`config.mk`:
```
export PLATFORM = asap7
export DESIGN_NAME = spu_sm_lut_cfg_loader
export DESIGN_NICKNAME = d
export VERILOG_FILES = /design/src/rtl/spu_sm_pkg.sv /design/src/rtl/spu_sm_lut_cfg_loader.sv
export SDC_FILE = /design/constraint.sdc
export NUM_CORES = 1
export LEC_CHECK = 0
export BUFFER_PORTS_ARGS = -buffer_cell BUFx2_ASAP7_75t_R
export CAP_MARGIN = 40
export CORE_UTILIZATION = 45
export CORNER = WC
export DETAILED_ROUTE_END_ITERATION = 7
export GPL_ROUTABILITY_DRIVEN = 0
export PLACE_DENSITY = 0.67
export SLEW_MARGIN = 20
export SYNTH_ARGS = -nofsm -noshare
export SYNTH_HDL_FRONTEND = slang
export SYNTH_SLANG_ARGS = --single-unit
export TNS_END_PERCENT = 50
```
`constraint.sdc`:
```
# times in ps, capacitances in fF
create_clock -name core_clk -period 1135 [get_ports core_clk]
set_input_delay 227 -clock core_clk [delete_from_list [all_inputs] [get_ports core_clk]]
set_output_delay 227 -clock core_clk [all_outputs]
set_load 5 [all_outputs]
```
`src/rtl/spu_sm_pkg.sv`:
```
// -----------------------------------------------------------------------------
// spu_sm_pkg
//   Shared definitions for the softmax unit (SPU) exp-LUT configuration path.
//   - Softmax FSM state encodings, as driven on sm_state by the softmax core.
//   - Encodings for the configuration loader FSM.
//   - Default geometry of the exp-LUT and the output scale shift.
// -----------------------------------------------------------------------------
package spu_sm_pkg;

  // Softmax FSM states seen on sm_state.
  localparam logic [2:0] SM_IDLE       = 3'b000;
  localparam logic [2:0] SM_EU_STAGE_A = 3'b001;
  localparam logic [2:0] SM_RECI       = 3'b011;
  localparam logic [2:0] SM_EU_STAGE_B = 3'b100;
  localparam logic [2:0] SM_MAX        = 3'b101;

  // Default exp-LUT geometry.
  localparam int SM_LUT_ENTRIES = 8;
  localparam int SM_ENTRY_W     = 16;
  localparam int SM_SHIFT_W     = 5;
  // expu datapath is 16 + MAX_SHIFT = 28 bits wide.
  localparam int SM_MAX_SHIFT   = 12;

  // Configuration loader FSM.
  //   S_IDLE : waiting for beat 0
  //   S_LOAD : collecting beats 1..LUT_ENTRIES (the last one is the shift word)
  //   S_PEND : shadow bank complete, waiting for the softmax FSM to go idle
  typedef enum logic [1:0] {
    S_IDLE = 2'b00,
    S_LOAD = 2'b01,
    S_PEND = 2'b10
  } cfg_state_e;

endpackage : spu_sm_pkg

```
`src/rtl/spu_sm_lut_cfg_loader.sv`:
```
// -----------------------------------------------------------------------------
// spu_sm_lut_cfg_loader
//   Writer side of the softmax exp-LUT configuration path. A 9-beat
//   valid/ready stream (LUT_ENTRIES LUT entries followed by one output scale
//   shift word) is staged in a shadow bank. The complete bank is committed in
//   one edge to the active sm_lut_config / output_scale_shift, and only while
//   the softmax FSM is IDLE, so expu never sees a half-written table.
//
// Ports
//   core_clk            clock
//   rst_n               asynchronous active-low reset
//   sm_state            softmax FSM state (commit allowed only in SM_IDLE)
//   cfg_valid/ready     beat handshake; ready drops while a commit is pending
//   cfg_data            beat payload; shift word in [SHIFT_W-1:0] of last beat
//   cfg_last            marks the shift word (final beat)
//   cfg_abort           drop the partially loaded / pending shadow bank
//   sm_lut_config       active LUT, entry k at [k*ENTRY_W +: ENTRY_W]
//   output_scale_shift  active output scale shift
//   lut_valid           at least one commit since reset
//   cfg_done            one-cycle pulse in the cycle after a commit edge
//   cfg_err             one-cycle pulse on a framing error
//   cfg_sat             committed shift was clamped; cleared by the next beat 0
// -----------------------------------------------------------------------------
module spu_sm_lut_cfg_loader
  import spu_sm_pkg::*;
#(
  parameter int LUT_ENTRIES = SM_LUT_ENTRIES,
  parameter int ENTRY_W     = SM_ENTRY_W,
  parameter int SHIFT_W     = SM_SHIFT_W,
  parameter int MAX_SHIFT   = SM_MAX_SHIFT
) (
  input  logic                           core_clk,
  input  logic                           rst_n,
  input  logic [2:0]                     sm_state,
  input  logic                           cfg_valid,
  output logic                           cfg_ready,
  input  logic [ENTRY_W-1:0]             cfg_data,
  input  logic                           cfg_last,
  input  logic                           cfg_abort,
  output logic [LUT_ENTRIES*ENTRY_W-1:0] sm_lut_config,
  output logic [SHIFT_W-1:0]             output_scale_shift,
  output logic                           lut_valid,
  output logic                           cfg_done,
  output logic                           cfg_err,
  output logic                           cfg_sat
);

  localparam int                 IDX_W      = $clog2(LUT_ENTRIES);
  // beat_cnt value at which the shift word is expected.
  localparam logic [3:0]         SHIFT_BEAT = 4'(LUT_ENTRIES);
  localparam logic [SHIFT_W-1:0] SHIFT_LIM  = SHIFT_W'(MAX_SHIFT);

  // Clamp the requested shift to the legal range; MSB of the result flags
  // that clamping happened.
  function automatic logic [SHIFT_W:0] clamp_shift(input logic [SHIFT_W-1:0] raw);
    if (raw > SHIFT_LIM) begin
      return {1'b1, SHIFT_LIM};
    end
    return {1'b0, raw};
  endfunction

  cfg_state_e                      state_q, state_d;
  logic [3:0]                      beat_cnt_q, beat_cnt_d;
  logic [ENTRY_W-1:0]              shadow_q [LUT_ENTRIES];
  logic [ENTRY_W-1:0]              shadow_d [LUT_ENTRIES];
  logic [SHIFT_W-1:0]              shadow_shift_q, shadow_shift_d;
  logic                            shadow_sat_q, shadow_sat_d;
  logic [LUT_ENTRIES*ENTRY_W-1:0]  lut_q, lut_d;
  logic [SHIFT_W-1:0]              shift_q, shift_d;
  logic                            lut_valid_q, lut_valid_d;
  logic                            done_q, done_d;
  logic                            err_q, err_d;
  logic                            sat_q, sat_d;

  logic                            accept;
  logic [SHIFT_W:0]                clamp_res;

  assign cfg_ready = (state_q != S_PEND);
  assign accept    = cfg_valid & cfg_ready;
  assign clamp_res = clamp_shift(cfg_data[SHIFT_W-1:0]);

  always_comb begin
    state_d        = state_q;
    beat_cnt_d     = beat_cnt_q;
    shadow_d       = shadow_q;
    shadow_shift_d = shadow_shift_q;
    shadow_sat_d   = shadow_sat_q;
    lut_d          = lut_q;
    shift_d        = shift_q;
    lut_valid_d    = lut_valid_q;
    sat_d          = sat_q;
    done_d         = 1'b0;
    err_d          = 1'b0;

    case (state_q)
      S_IDLE: begin
        // An abort here has nothing to discard, but it still swallows any
        // beat offered in the same cycle.
        if (accept && !cfg_abort) begin
          sat_d = 1'b0;
          if (cfg_last) begin
            err_d = 1'b1;
          end else begin
            shadow_d[0] = cfg_data;
            beat_cnt_d  = 4'd1;
            state_d     = S_LOAD;
          end
        end
      end

      S_LOAD: begin
        if (cfg_abort) begin
          beat_cnt_d = 4'd0;
          state_d    = S_IDLE;
        end else if (accept) begin
          if (beat_cnt_q == SHIFT_BEAT) begin
            beat_cnt_d = 4'd0;
            if (cfg_last) begin
              shadow_shift_d = clamp_res[SHIFT_W-1:0];
              shadow_sat_d   = clamp_res[SHIFT_W];
              state_d        = S_PEND;
            end else begin
              err_d   = 1'b1;
              state_d = S_IDLE;
            end
          end else if (cfg_last) begin
            // Frame ended early: the partial shadow is simply abandoned and
            // fully overwritten by the next frame.
            err_d      = 1'b1;
            beat_cnt_d = 4'd0;
            state_d    = S_IDLE;
          end else begin
            shadow_d[beat_cnt_q[IDX_W-1:0]] = cfg_data;
            beat_cnt_d                      = beat_cnt_q + 4'd1;
          end
        end
      end

      S_PEND: begin
        if (cfg_abort) begin
          state_d = S_IDLE;
        end else if (sm_state == SM_IDLE) begin
          for (int k = 0; k < LUT_ENTRIES; k++) begin
            lut_d[k*ENTRY_W +: ENTRY_W] = shadow_q[k];
          end
          shift_d     = shadow_shift_q;
          sat_d       = shadow_sat_q;
          lut_valid_d = 1'b1;
          done_d      = 1'b1;
          state_d     = S_IDLE;
        end
      end

      default: begin
        state_d    = S_IDLE;
        beat_cnt_d = 4'd0;
      end
    endcase
  end

  always_ff @(posedge core_clk or negedge rst_n) begin
    if (!rst_n) begin
      state_q        <= S_IDLE;
      beat_cnt_q     <= 4'd0;
      for (int k = 0; k < LUT_ENTRIES; k++) begin
        shadow_q[k] <= '0;
      end
      shadow_shift_q <= '0;
      shadow_sat_q   <= 1'b0;
      lut_q          <= '0;
      shift_q        <= '0;
      lut_valid_q    <= 1'b0;
      done_q         <= 1'b0;
      err_q          <= 1'b0;
      sat_q          <= 1'b0;
    end else begin
      state_q        <= state_d;
      beat_cnt_q     <= beat_cnt_d;
      shadow_q       <= shadow_d;
      shadow_shift_q <= shadow_shift_d;
      shadow_sat_q   <= shadow_sat_d;
      lut_q          <= lut_d;
      shift_q        <= shift_d;
      lut_valid_q    <= lut_valid_d;
      done_q         <= done_d;
      err_q          <= err_d;
      sat_q          <= sat_d;
    end
  end

  assign sm_lut_config      = lut_q;
  assign output_scale_shift = shift_q;
  assign lut_valid          = lut_valid_q;
  assign cfg_done           = done_q;
  assign cfg_err            = err_q;
  assign cfg_sat            = sat_q;

endmodule : spu_sm_lut_cfg_loader

```
`asap7_excerpts/config.mk`:
```
# Some lines of asap7/config.mk
# A value set with ?= is a default, which the design's own settings replace.
export DONT_USE_CELLS          = *x1p*_ASAP7* *xp*_ASAP7*
export DONT_USE_CELLS          += SDF* ICG*
export PLACE_DENSITY ?= 0.60
export MIN_ROUTING_LAYER       ?= M2
export MIN_CLK_ROUTING_LAYER   ?= M4
export MAX_ROUTING_LAYER       ?= M7
```
`asap7_excerpts/tech.lef`:
```
# Some lines of asap7/lef/asap7_tech_1x_201209.lef
LAYER M1
  TYPE ROUTING ;
  DIRECTION VERTICAL ;
  PITCH 0.036 ;
  WIDTH 0.018 ;
END M1
LAYER M2
  TYPE ROUTING ;
  DIRECTION HORIZONTAL ;
  WIDTH 0.018 ;
  PITCH 0.045 0.036 ;
END M2
LAYER M3
  TYPE ROUTING ;
  DIRECTION VERTICAL ;
  PITCH 0.036 ;
  WIDTH 0.018 ;
END M3
LAYER M4
  TYPE ROUTING ;
  DIRECTION HORIZONTAL ;
  PITCH 0.048 ;
  WIDTH 0.024 ;
END M4
LAYER M5
  TYPE ROUTING ;
  DIRECTION VERTICAL ;
  PITCH 0.048 ;
  WIDTH 0.024 ;
END M5
LAYER M6
  TYPE ROUTING ;
  DIRECTION HORIZONTAL ;
  PITCH 0.064 ;
  WIDTH 0.032 ;
END M6
LAYER M7
  TYPE ROUTING ;
  DIRECTION VERTICAL ;
  PITCH 0.064 ;
  WIDTH 0.032 ;
  TYPE ROUTING ;
  DIRECTION VERTICAL ;
END M7
# Some lines of asap7/lef/asap7sc7p5t_28_R_1x_220121a.lef
SITE asap7sc7p5t
  CLASS CORE ;
  SIZE 0.054 BY 0.270 ;
END asap7sc7p5t
```
`asap7_excerpts/setRC.tcl`:
```
# Some lines of asap7/setRC.tcl
# Resistance in kohm and capacitance in fF, per um of wire. Final timing uses extracted values instead.
set_layer_rc -layer M2 -resistance 4.62311E-02 -capacitance 1.84542E-01
set_layer_rc -layer M3 -resistance 3.63251E-02 -capacitance 1.53955E-01
set_layer_rc -layer M4 -resistance 2.03083E-02 -capacitance 1.89434E-01
set_layer_rc -layer M5 -resistance 1.93005E-02 -capacitance 1.71593E-01
set_layer_rc -layer M6 -resistance 1.18619E-02 -capacitance 1.76146E-01
set_layer_rc -layer M7 -resistance 1.25311E-02 -capacitance 1.47030E-01
set_wire_rc -signal -resistance 3.23151E-02 -capacitance 1.73323E-01
set_wire_rc -clock -resistance 5.13971E-02 -capacitance 1.44549E-01
```
`asap7_excerpts/cells.lib`:
```
/* Parts of the Liberty data used for synthesis and timing (excerpt, values as in the source). It
   holds, for a selection of cell families, the type with the most instances after synthesis of the
   first run. It also covers part of the worst setup path after layout of the first run. Delay
   tables are given for some arcs of that path, cut to the rows and columns near its slews and
   loads. The other tables are samples, cut to their first index points. All files have the units
   and conditions of the first. Everything else is left out. */
/* asap7/lib/NLDM/asap7sc7p5t_AO_RVT_SS_nldm_211120.lib.gz */
library (asap7sc7p5t_AO_RVT_SS_nldm_211120) {
  delay_model : table_lookup;
  capacitive_load_unit (1,ff);
  leakage_power_unit : "1pW";
  time_unit : "1ps";
  voltage_unit : "1V";
  nom_temperature : 100;
  nom_voltage : 0.63;
  operating_conditions (PVT_0P63V_100C) {
    process : 1;
    temperature : 100;
    voltage : 0.63;
  }
  cell (AO21x1_ASAP7_75t_R) {
    area : 0.08748;
    leakage_power () {
      value : 1595.57;
    }
    pin (Y) {
      direction : output;
      function : "(A1 * A2) + (B)";
      max_capacitance : 46.08;
    }
    pin (A1) {
      direction : input;
      capacitance : 0.514506;
    }
    pin (A2) {
      direction : input;
      capacitance : 0.528252;
    }
    pin (B) {
      direction : input;
      capacitance : 0.529141;
    }
  }
}
/* asap7/lib/NLDM/asap7sc7p5t_INVBUF_RVT_SS_nldm_220122.lib.gz */
library (asap7sc7p5t_INVBUF_RVT_SS_nldm_211120) {
  lu_table_template (delay_template_7x7_x1) {
    variable_1 : input_net_transition;
    variable_2 : total_output_net_capacitance;
  }
  cell (BUFx16f_ASAP7_75t_R) {
    area : 0.32076;
    pin (Y) {
      direction : output;
      function : "A";
      max_capacitance : 737.28;
      timing () {
        related_pin : "A";
        timing_sense : positive_unate;
        timing_type : combinational;
        cell_rise (delay_template_7x7_x1) {
          index_1 ("80, 160");
          index_2 ("23.04, 46.08, 92.16");
          values ( \
            "55.8345, 66.3471, 86.0298", \
            "70.9935, 81.7401, 101.463" \
          );
        }
      }
    }
    pin (A) {
      direction : input;
      capacitance : 2.1762;
    }
  }
  cell (INVx1_ASAP7_75t_R) {
    area : 0.04374;
    leakage_power () {
      value : 707.158;
    }
    pin (Y) {
      direction : output;
      function : "!A";
      max_capacitance : 46.08;
    }
    pin (A) {
      direction : input;
      capacitance : 0.578766;
    }
  }
  cell (INVx3_ASAP7_75t_R) {
    area : 0.0729;
    pin (Y) {
      direction : output;
      function : "!A";
      max_capacitance : 92.16;
      timing () {
        related_pin : "A";
        timing_sense : negative_unate;
        timing_type : combinational;
        cell_rise (delay_template_7x7_x1) {
          index_1 ("80, 160, 320");
          index_2 ("2.88, 5.76, 11.52");
          values ( \
            "29.1648, 40.5314, 56.9898", \
            "38.4913, 54.226, 77.2966", \
            "50.1739, 71.7124, 103.946" \
          );
        }
      }
    }
    pin (A) {
      direction : input;
      capacitance : 1.64217;
    }
  }
}
/* asap7/lib/NLDM/asap7sc7p5t_OA_RVT_SS_nldm_211120.lib.gz */
library (asap7sc7p5t_OA_RVT_SS_nldm_211120) {
  cell (OA21x2_ASAP7_75t_R) {
    area : 0.10206;
    leakage_power () {
      value : 2495.68;
    }
    pin (Y) {
      direction : output;
      function : "(A1 * B) + (A2 * B)";
      max_capacitance : 92.16;
    }
    pin (A1) {
      direction : input;
      capacitance : 0.513005;
    }
    pin (A2) {
      direction : input;
      capacitance : 0.542924;
    }
    pin (B) {
      direction : input;
      capacitance : 0.531608;
    }
  }
}
/* asap7/lib/NLDM/asap7sc7p5t_SEQ_RVT_SS_nldm_220123.lib */
library (asap7sc7p5t_SEQ_RVT_SS_nldm_220123) {
  lu_table_template (delay_template_7x7) {
    variable_1 : input_net_transition;
    variable_2 : total_output_net_capacitance;
  }
  power_lut_template (passive_power_template_7x1) {
    variable_1 : input_transition_time;
  }
  cell (DFFASRHQNx1_ASAP7_75t_R) {
    area : 0.37908;
    leakage_power () {
      value : 4004.39;
    }
    pin (QN) {
      direction : output;
      function : "IQN";
      max_capacitance : 46.08;
      timing () {
        related_pin : "CLK";
        timing_sense : non_unate;
        timing_type : rising_edge;
        cell_fall (delay_template_7x7) {
          index_1 ("20, 40");
          index_2 ("5.76, 11.52");
          values ( \
            "129.978, 162.66", \
            "136.878, 169.595" \
          );
        }
      }
    }
    pin (CLK) {
      direction : input;
      capacitance : 0.433982;
      internal_power () {
        when : "(!D * !RESETN * !SETN * !QN)";
        rise_power (passive_power_template_7x1) {
          index_1 ("5, 10, 20");
          values ( \
            "0.212268, 0.210696, 0.208206" \
          );
        }
      }
    }
    pin (D) {
      direction : input;
      capacitance : 0.527811;
    }
    pin (RESETN) {
      direction : input;
      capacitance : 0.704025;
    }
    pin (SETN) {
      direction : input;
      capacitance : 1.02641;
    }
    ff (IQN,IQNN) {
      clear : "!SETN";
      clocked_on : "CLK";
      next_state : "!D";
      preset : "!RESETN";
    }
  }
}
/* asap7/lib/NLDM/asap7sc7p5t_SIMPLE_RVT_SS_nldm_211120.lib.gz */
library (asap7sc7p5t_SIMPLE_RVT_SS_nldm_211120) {
  lu_table_template (delay_template_7x7_x1) {
    variable_1 : input_net_transition;
    variable_2 : total_output_net_capacitance;
  }
  cell (NAND2x1_ASAP7_75t_R) {
    area : 0.08748;
    leakage_power () {
      value : 1019.9;
    }
    pin (Y) {
      direction : output;
      function : "(!A) + (!B)";
      max_capacitance : 46.08;
      timing () {
        related_pin : "A";
        timing_sense : negative_unate;
        timing_type : combinational;
        cell_fall (delay_template_7x7_x1) {
          index_1 ("20, 40, 80");
          index_2 ("1.44, 2.88");
          values ( \
            "18.1063, 24.5065", \
            "22.4295, 29.7093", \
            "28.7459, 37.6811" \
          );
        }
      }
    }
    pin (A) {
      direction : input;
      capacitance : 0.924899;
    }
    pin (B) {
      direction : input;
      capacitance : 0.924444;
    }
  }
  cell (OR3x1_ASAP7_75t_R) {
    area : 0.08748;
    pin (Y) {
      direction : output;
      function : "(A) + (B) + (C)";
      max_capacitance : 46.08;
      timing () {
        related_pin : "B";
        timing_sense : positive_unate;
        timing_type : combinational;
        cell_fall (delay_template_7x7_x1) {
          index_1 ("40, 80");
          index_2 ("1.44, 2.88, 5.76");
          values ( \
            "55.5064, 64.4964, 80.0209", \
            "63.2275, 72.5394, 88.192" \
          );
        }
      }
    }
    pin (A) {
      direction : input;
      capacitance : 0.549179;
    }
    pin (B) {
      direction : input;
      capacitance : 0.510903;
    }
    pin (C) {
      direction : input;
      capacitance : 0.511424;
    }
  }
}
```
* Yosys cells after proc, flatten, opt, wreduce, memory -nomap -nowiden
Cells that the tools add are included.
** Word-level totals
- Register bits after elaboration :: 277
- Output and inout bits :: 138
- Logic and storage cells :: 101
** Operators by class
- $add $sub $neg :: 1
- Magnitude comparators :: 3
- Equal/unequal tests :: 15
- Multiplexer cells :: 44
- Bitwise gates (word level) :: 6
- Reduce and logical (&&, ||, !) cells :: 14
** Operator list (number)
- 128-bit two-way mux :: 4
- 128-bit bitwise mux :: 1
- 16-bit demux with 3-bit select :: 1
- 16-bit two-way mux :: 3
- 16-bit one-hot mux with 2 select lines :: 1
- 4-bit two-way mux :: 6
- 2-bit two-way mux :: 9
- 2-bit != test, second input constant :: 9
- 5-bit AND reduction :: 3
- 1-bit two-way mux :: 13
- 6-bit two-way mux :: 2
- 4-bit one-hot mux with 3 select lines :: 1
- 4-bit AND reduction :: 2
- 7-bit AND reduction :: 1
- 3-bit != test, second input constant :: 2
- 2-bit one-hot mux with 3 select lines :: 1
- 5-bit by 4-bit > comparator with 1-bit output, second input constant :: 1
- 4-bit by 1-bit adder with 4-bit output, second input constant :: 1
- 4-bit == test, second input constant :: 1
- 4-bit >= comparator, second input constant :: 1
- 4-bit by 1-bit less-than comparator with 1-bit output, second input constant :: 1
- 4-bit != test, second input constant :: 1
- 1-bit inverter :: 4
- 3-bit inverter with 4-bit output :: 1
- 10 further kinds :: 13

* Logic depth before layout (Yosys ltp)
Gate-level depths: netlist of the first run.
- Depth in word-level cells :: 11
- Depth in mapped cells :: 9
- Mapped depth without buffers :: 6

* Least setup slack after synthesis of the first run
Ideal clock, no wire load.
- Kind :: input to register
- From :: input port cfg_abort
- To :: register shadow_q[32] in the netlist's numbering
- Arrival time :: 532.5 ps
- Data required time :: 1100.9 ps
- Path slack :: 568.4 ps
- Cell stages on the path :: 7
- Cells stage by stage :: BUFx3 > OR4x1 > OR5x1 > BUFx6f > BUFx6f > NAND2x1 > OA21x2
** Between the ends
- Word-level cells in the longest chain between the ends :: 2
** Ends and longest elaborated chain
- start: declaration :: line spu_sm_lut_cfg_loader.sv:39 : input logic cfg_abort,
- 1-bit inverter (no line)
- 5-bit AND reduction (no line)
- end signal: assignment :: line spu_sm_lut_cfg_loader.sv:179 : shadow_q <= shadow_d;
- end: declaration :: line spu_sm_lut_cfg_loader.sv:64 : logic [ENTRY_W-1:0] shadow_q [LUT_ENTRIES];
Every way passes these cells.
A chain may end at the register's enable or synchronous reset.

* Final worst setup path of the first run
- From :: register state_q[1]
- To :: register lut_q[11], in the netlist sm_lut_config[11]
** Between the ends
- Word-level cells in the longest chain between the ends :: 2
** Ends and longest elaborated chain
- start: declaration :: line spu_sm_lut_cfg_loader.sv:62 : cfg_state_e state_q, state_d;
- start signal: assignment :: line spu_sm_lut_cfg_loader.sv:177 : state_q <= state_d;
- 2-bit == test :: line spu_sm_lut_cfg_loader.sv:95 : case (state_q)
- 3-bit AND reduction (no line)
- end signal: assignment :: line spu_sm_lut_cfg_loader.sv:182 : lut_q <= lut_d;
- end: declaration :: line spu_sm_lut_cfg_loader.sv:68 : logic [LUT_ENTRIES*ENTRY_W-1:0] lut_q, lut_d;
Every way passes these cells.

* Cells and area after synthesis of the first run, for the excerpt's cell types
** Instances and area
- DFFASRHQNx1 :: number 275, area of all instances 104.247 µm²
- NAND2x1 :: number 218, area of all instances 19.071 µm²
- OA21x2 :: number 216, area of all instances 22.045 µm²
- INVx1 :: number 165, area of all instances 7.217 µm²
- AO21x1 :: number 54, area of all instances 4.724 µm²
- OR3x1 :: number 7, area of all instances 0.612 µm²
- INVx3 :: number 1, area of all instances 0.073 µm²
- types not in the excerpt (25) :: number 165, area of all instances 16.636 µm²
- all cells :: number 1101, area of all instances 174.625 µm²

* Slew, load and delay along the final worst setup path of the first run
Extracted parasitics: loads include the wires, and delays are computed at the effective capacitance, not at the whole load.
** Launch
- Kind :: register to register
- Launch clock arrival :: 140.2 ps
** Arc by arc
- DFFASRHQNx1 :: timing arc CLK->QN, edges rise->fall, wire delay to the input 0.0 ps, slew at the input 22.1 ps, load 8.52 fF, cell delay 145.7 ps, output arrival 285.9 ps
- INVx3 :: timing arc A->Y, edges fall->rise, wire delay to the input 1.1 ps, slew at the input 118.1 ps, load 5.31 fF, cell delay 44.8 ps, output arrival 331.7 ps
- NAND2x1 :: timing arc A->Y, edges rise->fall, wire delay to the input 0.5 ps, slew at the input 56.7 ps, load 2.14 fF, cell delay 28.8 ps, output arrival 361.0 ps
- OR3x1 :: timing arc B->Y, edges fall->fall, wire delay to the input 0.2 ps, slew at the input 54.8 ps, load 3.18 fF, cell delay 69.1 ps, output arrival 430.3 ps
- INVx4 :: timing arc A->Y, edges fall->rise, wire delay to the input 0.1 ps, slew at the input 44.3 ps, load 21.35 fF, cell delay 50.3 ps, output arrival 480.7 ps
- BUFx16f :: timing arc A->Y, edges rise->rise, wire delay to the input 0.8 ps, slew at the input 89.8 ps, load 24.63 fF, cell delay 54.9 ps, output arrival 536.4 ps
- BUFx12f :: timing arc A->Y, edges rise->rise, wire delay to the input 6.9 ps, slew at the input 42.5 ps, load 20.10 fF, cell delay 38.5 ps, output arrival 581.7 ps
- BUFx2 :: timing arc A->Y, edges rise->rise, wire delay to the input 6.4 ps, slew at the input 40.8 ps, load 25.88 fF, cell delay 113.3 ps, output arrival 701.4 ps
- OA21x2 :: timing arc A2->Y, edges rise->rise, wire delay to the input 7.4 ps, slew at the input 202.4 ps, load 0.69 fF, cell delay 65.7 ps, output arrival 774.5 ps
** At the end point
- Arrival time :: 774.5 ps
- Data required time :: 1237.9 ps
- Path slack :: 463.4 ps

==> results of run 1 <==
critical path, stage by stage, from the launching register on:
cell                     delay, ps
DFFASRHQNx1_ASAP7_75t_R        146
INVx3_ASAP7_75t_R               45
NAND2x1_ASAP7_75t_R             29
OR3x1_ASAP7_75t_R               69
INVx4_ASAP7_75t_R               50
BUFx16f_ASAP7_75t_R             55
BUFx12f_ASAP7_75t_R             38
BUFx2_ASAP7_75t_R              113
OA21x2_ASAP7_75t_R              66
layout by cell type, fill, tap and decap left out, types with 3 or more instances in the layout:
cell type / n
DFFASRHQNx1_ASAP7_75t_R: 275
TIEHIx1_ASAP7_75t_R: 275
NAND2x1_ASAP7_75t_R: 218
OA21x2_ASAP7_75t_R: 216
BUFx2_ASAP7_75t_R: 178
INVx1_ASAP7_75t_R: 164
AO21x1_ASAP7_75t_R: 54
BUFx8_ASAP7_75t_R: 38
NOR2x1_ASAP7_75t_R: 36
AND3x1_ASAP7_75t_R: 17
OR3x1_ASAP7_75t_R: 7
OR5x1_ASAP7_75t_R: 6
BUFx4_ASAP7_75t_R: 5
AND2x2_ASAP7_75t_R: 4
AND4x1_ASAP7_75t_R: 3
NAND3x1_ASAP7_75t_R: 3
OAI21x1_ASAP7_75t_R: 3
BUFx6f_ASAP7_75t_R: 3
where the power goes:
part	internal [mW]	total, mW	switching [mW]
logic	0.0290	0.0680	0.0377
clock network	0.106	0.183	0.0769
registers	0.195	0.211	0.0160
total	0.329	0.462	0.131
sequential cells by signal (all words and copies together) (netlist names):
register and cells:
state_q 2, cfg_sat 1, cfg_err 1, beat_cnt_q 4, output_scale_shift 4, lut_valid 1
shadow_q 128, sm_lut_config 128, cfg_done 1, shadow_shift_q 4, shadow_sat_q 1
final timing paths:
| kind | to | slack, ps | depth (start not counted) |
|---|---|---|---|
| setup / recovery | sm_lut_config[11] | 463 | 8 |
| hold / removal | shadow_sat_q | 85 | 1 |
| setup reg to reg | sm_lut_config[11] | 463 | 8 |
| hold reg to reg | shadow_sat_q | 85 | 1 |
| max in group asynchronous | shadow_shift_q[2] | 784 | 2 |
| min in group asynchronous | sm_lut_config[71] | 107 | 1 |
layer usage:
metal,routed length [um],vias up
M7,0,-
M6,0,0
M5,106,0
M4,351,141
M3,1710,645
M2,1470,6331
M1,-,3987
kinds of logic after synthesis:
family | share of synthesized area [%]
AOI/OAI and AO/OA | 16.1
DFF | 59.7
other | 0.0501
buffers and inverters | 8.31
and+or+nand+nor | 15.8
xor gates and xnor gates | 0.0918
cell usage after synthesis (3+ instances only):
cell type                instances
AND3x1_ASAP7_75t_R              17
NAND3x1_ASAP7_75t_R              3
BUFx6f_ASAP7_75t_R               9
BUFx3_ASAP7_75t_R               30
BUFx12f_ASAP7_75t_R              4
OAI21x1_ASAP7_75t_R              3
AND4x1_ASAP7_75t_R               3
OR5x1_ASAP7_75t_R                6
AO21x1_ASAP7_75t_R              54
AND2x2_ASAP7_75t_R               4
NAND2x1_ASAP7_75t_R            218
DFFASRHQNx1_ASAP7_75t_R        275
BUFx2_ASAP7_75t_R               29
OA21x2_ASAP7_75t_R             216
NOR2x1_ASAP7_75t_R              36
INVx1_ASAP7_75t_R              165
OR3x1_ASAP7_75t_R                7
metrics by stage:
| stage | total power [mW] | std cells |
|---|---|---|
| after floorplan | 0.266 | 1375 |
| after global placement | 0.282 | 1618 |
| after detailed placement | 0.282 | 1618 |
| after CTS | 0.464 | 1674 |
| after global routing | 0.477 | 1676 |
| final | 0.462 | 1676 |
area by class of cell:
type                       count  area share (%)
clock buffer                  56            4.02
inverter                     166            3.57
multi-input combinational    585            27.2
sequential                   275            50.8
tap                          144            2.04
tie                          276            5.88
timing repair buffer         174            6.57
==> out/summary.txt, run 1 <==
OUTCOME
--------------------------------------------------------------------------------
Run status                                                          complete, no violations

FINAL LAYOUT
--------------------------------------------------------------------------------
Final non-filler cell area                                               205 um2
# fillers                                                                   2065
Multi-input gate area in the final layout                               55.8 um2
Area taken by flip-flops and latches                                     104 um2
Final core utilization                                                     53.8%
Fraction of final layout cells with drive strength greater than 1          30.0%
Layout-stage area growth over the synthesis result                         17.6%
Final layout net count                                                      1538
Antenna diode instance count                                                   0

STA
--------------------------------------------------------------------------------
Fin. max-slew vios                                                             0
Worst-Margin Slew                                                         257 ps
Final Worst Setup Slack                                                   463 ps
Final TNS setup                                                             0 ps
Setup repair after global routing missed its margin                        false
Hold slack final                                                         84.8 ps
Final Hold Violating Endpoints                                                 0
Final Skew                                                               10.7 ps
Final Setup Violations                                                         0
Tightest slew margin relative to the limit                                 19.6%
Period utilisation layout                                                  59.2%
Highest attainable clock frequency                                      1490 MHz
Min Clock Period, post-route                                              672 ps

SYNTH
--------------------------------------------------------------------------------
Ys async rst share                                                          100%
Area leader, netlist                                                DFFASRHQNx1_ASAP7_75t_R
Commonest register cell after synthesis                             DFFASRHQNx1_ASAP7_75t_R
Number of standard cells after synthesis                                    1101
Number of unique standard cell types used by synthesis                        32
Post-synthesis cell area                                                 175 um2
Ranking of synthesized cells by area                                DFFASRHQNx1_ASAP7_75t_R, OA21x2_ASAP7_75t_R, NAND2x1_ASAP7_75t_R
Average instance area after synthesis                                  0.159 um2
Sequential cell area fraction in the yosys report                          59.7%
Fraction of post-synthesis cell area in the top cell type by area          59.7%
Count of warnings emitted by yosys                                             1
Post-synthesis sequential element count                                      275

GLOBAL ROUTE
--------------------------------------------------------------------------------
Gr usage total                                                             9.26%
Number of global-route vias before repair                                   9806
Busiest layer in global routing                                               M2
M3 capacity usage during global routing                                    17.4%
Global-route wire length before repair                                   5540 um
Total congestion overflow                                                      0
Global-route track usage on M4                                             2.80%
Global routing usage on M2                                                 23.4%
Maximum number of pins on one net before global-route repair                  92

CLOCKING
--------------------------------------------------------------------------------
Post-cts hold buffer count                                                     0
Clock Pin Slew Worst Setup and Hold Paths                                  22 ps
Depth of the CTS H-tree                                                        2
Root Buffer                                                         BUFx4_ASAP7_75t_R
Clock latency reported for the late side of the worst-skew pair           140 ps
Clock tree from TritonCTS                                                   done
Post-CTS setup buffer count                                                    0
Post-cts sizing count                                                          0
Max clock buf depth                                                            3
Clock sink total                                                             275
Number of clock buffers inserted by TritonCTS                                 36

DRT
--------------------------------------------------------------------------------
Wire per inst                                                            2.17 um
Initial DRT Pass Iterations                                                    4
Ratio of routed vias to standard cells                                      6.63
First-iteration detailed-routing DRC count                                   319
Post-route DRC violation count                                                 0
DRT antenna net count                                                          0
Vias after detailed routing                                                11100
Overall routed net length                                                3640 um

PLACE
--------------------------------------------------------------------------------
Post-placement worst setup slack                                          375 ps
Area of placed instances                                                 197 um2
Half-perimeter wire length after detailed placement                      2250 um
Number of port buffers                                                       160

WORST HOLD PATH
--------------------------------------------------------------------------------
Critical hold path startpoint                                       shadow_sat_q
Type of the worst min-delay path                                    flop to flop

SETUP PATH
--------------------------------------------------------------------------------
Setup Crit Path Kind                                                flop to flop
Beginning of the worst register-to-register path                      state_q[1]
CP Data Required Time                                                    1238 ps
Largest fanout of any net on the critical path                                31
Critical path startpoint category                                           flop
WP data arrival                                                           775 ps
Beginning of the critical path                                        state_q[1]
Type of element capturing the critical path                                 flop

FLOORPLANNING
--------------------------------------------------------------------------------
Std-Cell Rows                                                                 72
Effective utilization at floorplan                                         45.7%
Die Area                                                                 471 um2
Die height                                                               21.7 um
Horiz. Die Dim                                                           21.7 um
I/O pins                                                                     162
Floorplan Core Area                                                      382 um2

POWER
--------------------------------------------------------------------------------
Static Leakage                                                           2090 nW
Worst voltage drop across the vdd grid                                    701 uV
Power density over the cells                                         2250 nW/um2

FLOW RUN
--------------------------------------------------------------------------------
Max Cap Violations                                                             0

Power figures use the tool's default switching activity.
==> run 2: changes to the inputs <==
PLACE_DENSITY = 0.69   (was 0.67)
clock period = 580 ps   (was 1135 ps; I/O delays follow)
==> run 2 against run 1 <==
Design area grew 0.53%. Sequential power rose by 94%. Largest power group unchanged. Critical path type unchanged. Via count is 0.11% lower. Clock-buffer cell count grew 1. Largest cell class unchanged. First-iteration DRC count rose by 0.31%.
==> out/summary.txt, run 2 (same netlist as run 1, synthesis figures left out) <==
DRT
--------------------------------------------------------------------------------
Wire per inst                                                            2.12 um
M4 routed WL                                                              405 um
Overall routed net length                                                3590 um
Ratio of routed vias to standard cells                                      6.54
Routed length on M3                                                      1690 um
Vias after detailed routing                                                11100
First-iteration detailed-routing DRC count                                   320
Initial DRT Pass Iterations                                                    3
DRT antenna net count                                                          0
Routed M2 length                                                         1380 um
Post-route DRC violation count                                                 0

GLOBAL ROUTE
--------------------------------------------------------------------------------
Maximum number of pins on one net before global-route repair                  70
Busiest layer in global routing                                               M2
Global-route track usage on M4                                             3.11%
Global-route wire length before repair                                   5450 um
Total congestion overflow                                                      0
Global routing usage on M2                                                 22.5%
Gr usage total                                                             9.12%
Number of global-route vias before repair                                   9665
M3 capacity usage during global routing                                    17.3%

OUTCOME
--------------------------------------------------------------------------------
Run status                                                          complete, no violations

FINAL LAYOUT
--------------------------------------------------------------------------------
Fraction of final layout cells with drive strength greater than 1          30.8%
Final non-filler cell area                                               206 um2
Antenna diode instance count                                                   0
Highest-count cells in the layout ignoring fill and taps            DFFASRHQNx1_ASAP7_75t_R, TIEHIx1_ASAP7_75t_R, NAND2x1_ASAP7_75t_R
Layout-stage area growth over the synthesis result                         18.3%
Final core utilization                                                     54.0%
Final layout net count                                                      1555

STA
--------------------------------------------------------------------------------
Worst-Margin Slew                                                         185 ps
Highest attainable clock frequency                                      2020 MHz
Fin. max-slew vios                                                             0
Min Clock Period, post-route                                              494 ps
Final Setup Violations                                                         0
Final TNS setup                                                             0 ps
Final Skew                                                               8.94 ps
Final Worst Setup Slack                                                  85.8 ps
Setup repair after global routing missed its margin                        false
Tightest slew margin relative to the limit                                 42.2%
Period utilisation layout                                                  85.2%
Final Hold Violating Endpoints                                                 0

SETUP PATH
--------------------------------------------------------------------------------
CP Data Required Time                                                     685 ps
Reg-to-reg critical path endpoint                                   shadow_q[70]
Critical path startpoint category                                           flop
Endpoint of the worst setup timing path                             shadow_q[70]
Register-to-register setup slack                                           86 ps
Beginning of the critical path                                      beat_cnt_q[1]
Largest fanout of any net on the critical path                                32
Depth of the worst register-to-register path                                   6
Beginning of the worst register-to-register path                    beat_cnt_q[1]
WP data arrival                                                           600 ps
Setup Crit Path Kind                                                flop to flop
Type of element capturing the critical path                                 flop

PLACE
--------------------------------------------------------------------------------
Half-perimeter wire length after detailed placement                      2380 um
Post-placement worst setup slack                                         55.6 ps
Number of port buffers                                                       160
Area of placed instances                                                 198 um2

POWER
--------------------------------------------------------------------------------
Portion of total power attributed to sequential cells                      45.8%
Total power draw                                                        0.892 mW
Switching share of power                                                   28.3%
Relative contribution of combinational cells to total power                15.4%
Net switching component of the power                                    0.252 mW
Worst voltage drop across the vdd grid                                   1320 uV
Static Leakage                                                           2110 nW
Power density over the cells                                         4320 nW/um2
Internal Power                                                          0.638 mW
Clock share of power                                                       38.8%

FLOORPLANNING
--------------------------------------------------------------------------------
Die height                                                               21.7 um
Horiz. Die Dim                                                           21.7 um
Effective utilization at floorplan                                         45.7%
Floorplan Core Area                                                      382 um2
I/O pins                                                                     162
Die Area                                                                 471 um2
Std-Cell Rows                                                                 72

CLOCKING
--------------------------------------------------------------------------------
Clock tree from TritonCTS                                                   done
Clock Pin Slew Worst Setup and Hold Paths                                  21 ps
Max clock buf depth                                                            3
Clock sink total                                                             275
Clock latency reported for the late side of the worst-skew pair           139 ps
Number of clock buffers inserted by TritonCTS                                 35
Root Buffer                                                         BUFx4_ASAP7_75t_R
Depth of the CTS H-tree                                                        2
Post-CTS setup buffer count                                                    0

FLOW RUN
--------------------------------------------------------------------------------
Max Cap Violations                                                             0

WORST HOLD PATH
--------------------------------------------------------------------------------
Type of the worst min-delay path                                    input pin to async pin

[run 2: cell types whose count changed in the layout (fill, tap and decap cells not counted), sizes merged]
cell,change
BUF,+19
[run 2: metrics by stage]
step | hold slack (ps) | std cells
2_1_floorplan | 77.9 | 1375
3_3_place_gp | 82.3 | 1636
3_5_place_dp | 84.3 | 1636
4_1_cts | 11.2 | 1695
5_1_grt | 5.73 | 1695
6_report | 10.8 | 1695
[run 2: worst min-delay path by stage]
| stage | slack [ps] | cells after the start | end |
|---|---|---|---|
| 2_1_floorplan | 78 | 1 | lut_valid |
| 3_3_place_gp | 82 | 1 | lut_valid |
| 3_5_place_dp | 84 | 1 | lut_valid |
| 4_1_cts | 11 | 2 | cfg_err |
| 5_1_grt | 6 | 2 | cfg_err |
| 6_report | 11 | 2 | sm_lut_config[73] |
[run 2: routing by layer]
metal,part of all wire [%],vias up
M1,-,4023
M2,38,6209
M3,47,728
M4,11,132
M5,3.2,0
M6,0,0
M7,0,-
[run 2: what timing repair did]
item                                    4_1_cts  5_1_grt
endpoints found under the setup margin        0        0
endpoints found under the hold margin        64        0
hold buffers                                  2        0
gates resized for setup                       0        0
[run 2: final cells by class]
type | instances | area (um2)
Sequential cell | 275 | 104
Tie cell | 276 | 12.1
Timing Repair Buffer | 192 | 14.8
Multi-Input combinational cell | 585 | 55.8
Clock buffer | 57 | 8.08
Inverter | 166 | 7.33
Tap cell | 144 | 4.20
Fill cell | 2008 | 176
[run 2: critical path: stages (launching register included)]
cell and delay [ps]:
DFFASRHQNx1_ASAP7_75t_R 132, NAND3x1_ASAP7_75t_R 68, NOR2x1_ASAP7_75t_R 33, OR5x1_ASAP7_75t_R 74
BUFx3_ASAP7_75t_R 71, NAND2x1_ASAP7_75t_R 35, OA21x2_ASAP7_75t_R 37
[run 2: power by group through the flow]
| stage | clock [mW] | sequential, mW | combinational (mW) |
|---|---|---|---|
| floorplan | 0 | 0.411 | 0.107 |
| global placement | 0 | 0.416 | 0.135 |
| detailed placement | 0 | 0.415 | 0.137 |
| CTS | 0.350 | 0.409 | 0.137 |
| global route | 0.365 | 0.411 | 0.145 |
| finish | 0.346 | 0.409 | 0.137 |
==> run 3: changes to the inputs <==
GPL_TIMING_DRIVEN = 0   (was default)
==> run 3 against run 2 <==
Combinational power is 5% higher. Largest cell class unchanged. Die area stayed put. Design area is 3.2% higher. Register-to-register slack better by 15 ps. Clock-buffer cell count is 2 lower. Power is 2.6% higher. Non-clock buffer count is 44 higher. Worst hold slack better by 1.0 ps. Maximum frequency is 2.0% lower.
==> out/summary.txt, run 3 (same netlist as run 1, synthesis figures left out) <==
CLOCKING
--------------------------------------------------------------------------------
Post-cts sizing count                                                          0
Depth of the CTS H-tree                                                        2
Clock sink total                                                             275
Post-CTS setup buffer count                                                    0
Clock latency reported for the late side of the worst-skew pair           146 ps
Clock Pin Slew Worst Setup and Hold Paths                                  22 ps
Root Buffer                                                         BUFx4_ASAP7_75t_R
Clock tree from TritonCTS                                                   done
Number of clock buffers inserted by TritonCTS                                 36
Max clock buf depth                                                            3
Post-cts hold buffer count                                                     3

STA
--------------------------------------------------------------------------------
Worst-Margin Slew                                                         123 ps
Min Clock Period, post-route                                              504 ps
Final Hold Violating Endpoints                                                 0
Final Worst Setup Slack                                                  75.6 ps
Highest attainable clock frequency                                      1980 MHz
Final Setup Violations                                                         0
Period utilisation layout                                                  87.0%
Fin. max-slew vios                                                             0
Setup repair after global routing missed its margin                        false
Final Skew                                                               11.3 ps
Tightest slew margin relative to the limit                                 61.7%

FLOW RUN
--------------------------------------------------------------------------------
Max Cap Violations                                                             0

PLACE
--------------------------------------------------------------------------------
Half-perimeter wire length after detailed placement                      2600 um
Post-placement worst setup slack                                         69.0 ps
Area of placed instances                                                 204 um2
Number of port buffers                                                       154

SETUP PATH
--------------------------------------------------------------------------------
Critical path's slowest cell                                        DFFASRHQNx1_ASAP7_75t_R
Critical path startpoint category                                           flop
Beginning of the critical path                                        state_q[0]
Buffering stage count on the worst path with inverters included                2
Register-to-register setup slack                                          101 ps
WP data arrival                                                           388 ps
CP Data Required Time                                                     464 ps
CP peak stage delay                                                       102 ps
Beginning of the worst register-to-register path                      state_q[1]
Reg-to-reg critical path endpoint                                   sm_lut_config[7]
Cell Chain, Critical Path                                           BUFx3 -> NAND2x1 -> BUFx2
Depth of the worst register-to-register path                                   8
Type of element capturing the critical path                           output pin
Endpoint of the worst setup timing path                                cfg_ready
Critical path depth in cells                                                   3
Setup Crit Path Kind                                                flop to output pin
Top delay family on crit path                                       buffers and inverters
Largest fanout of any net on the critical path                                10

FINAL LAYOUT
--------------------------------------------------------------------------------
Final core utilization                                                     55.8%
Layout-stage area growth over the synthesis result                         22.1%
Fraction of final layout cells with drive strength greater than 1          32.7%
Highest-count cells in the layout ignoring fill and taps            DFFASRHQNx1_ASAP7_75t_R, TIEHIx1_ASAP7_75t_R, NAND2x1_ASAP7_75t_R
Antenna diode instance count                                                   0
Final non-filler cell area                                               213 um2
Final layout net count                                                      1600

DRT
--------------------------------------------------------------------------------
Wire per inst                                                            2.21 um
DRT antenna net count                                                          0
Ratio of routed vias to standard cells                                      6.56
Post-route DRC violation count                                                 0
Initial DRT Pass Iterations                                                    4
First-iteration detailed-routing DRC count                                   363
Vias after detailed routing                                                11400
Overall routed net length                                                3850 um

GLOBAL ROUTE
--------------------------------------------------------------------------------
Global-route wire length before repair                                   5870 um
Maximum number of pins on one net before global-route repair                  60
Number of global-route vias before repair                                  10400
Total congestion overflow                                                      0
Gr usage total                                                             9.90%

POWER
--------------------------------------------------------------------------------
Portion of total power attributed to sequential cells                      44.5%
Clock share of power                                                       39.8%
Worst voltage drop across the vdd grid                                   1300 uV
Relative contribution of combinational cells to total power                15.7%
Internal Power                                                          0.654 mW
Switching share of power                                                   28.3%
Static Leakage                                                           2300 nW
Total power draw                                                        0.915 mW
Net switching component of the power                                    0.259 mW
Power density over the cells                                         4290 nW/um2

FLOORPLANNING
--------------------------------------------------------------------------------
Die height                                                               21.7 um
Std-Cell Rows                                                                 72
Die Area                                                                 471 um2
I/O pins                                                                     162
Floorplan Core Area                                                      382 um2
Horiz. Die Dim                                                           21.7 um
Effective utilization at floorplan                                         45.7%

OUTCOME
--------------------------------------------------------------------------------
Run status                                                          complete, no violations

WORST HOLD PATH
--------------------------------------------------------------------------------
Type of the worst min-delay path                                    input pin to flop

[run 3: changes by cell type in the layout (fill, tap and decap cells not counted)]
cell,change
BUFx12f_ASAP7_75t_R,+4
BUFx5_ASAP7_75t_R,-7
BUFx2_ASAP7_75t_R,+11
BUFx8_ASAP7_75t_R,+1
BUFx10_ASAP7_75t_R,+2
BUFx3_ASAP7_75t_R,+19
BUFx24_ASAP7_75t_R,+5
INVx1_ASAP7_75t_R,+1
INVx3_ASAP7_75t_R,+2
BUFx6f_ASAP7_75t_R,+6
BUFx4f_ASAP7_75t_R,+1
[run 3: per-layer routing]
metal  part of all wire [%]  track usage, %  wire (um)
M7                        0               0          0
M2                       37            23.7       1450
M3                       48            19.1       1840
M5                      3.0            2.32        116
M6                        0               0          0
M4                       12            3.76        451
[run 3: cell type report]
class | count | area [um2]
sequential | 275 | 104
multi-input combinational | 585 | 55.8
fill | 1999 | 169
clock inverter | 3 | 0.233
buffer | 73 | 7.22
inverter | 166 | 7.29
clock buffer | 55 | 8.30
timing repair buffer | 163 | 13.8
tie | 276 | 12.1
tap | 144 | 4.20
[run 3: how the worst min path moves through the flow]
stage	start	end	cells past startpoint
after floorplan	lut_valid	lut_valid	1
after global placement	lut_valid	lut_valid	1
after detailed placement	lut_valid	lut_valid	1
after CTS	cfg_valid	cfg_err	2
after global routing	cfg_valid	cfg_err	2
final	cfg_valid	cfg_err	2
[run 3: power by group through the flow]
stage / logic [mW] / clock network, mW / registers, mW
2_1_floorplan: 0.107 / 0 / 0.411
3_3_place_gp: 0.137 / 0 / 0.418
4_1_cts: 0.143 / 0.368 / 0.408
3_5_place_dp: 0.143 / 0 / 0.414
5_1_grt: 0.152 / 0.383 / 0.410
6_report: 0.144 / 0.364 / 0.408
[run 3: per-stage QoR]
stage / hold WS [ps] / TNS, ps / std cells
CTS: 5.58 / 0 / 1739
global route: 0.616 / 0 / 1740
global placement: 82.2 / -108148 / 1673
finish: 11.7 / 0 / 1740
floorplan: 77.9 / 0 / 1375
detailed placement: 83.3 / 0 / 1678
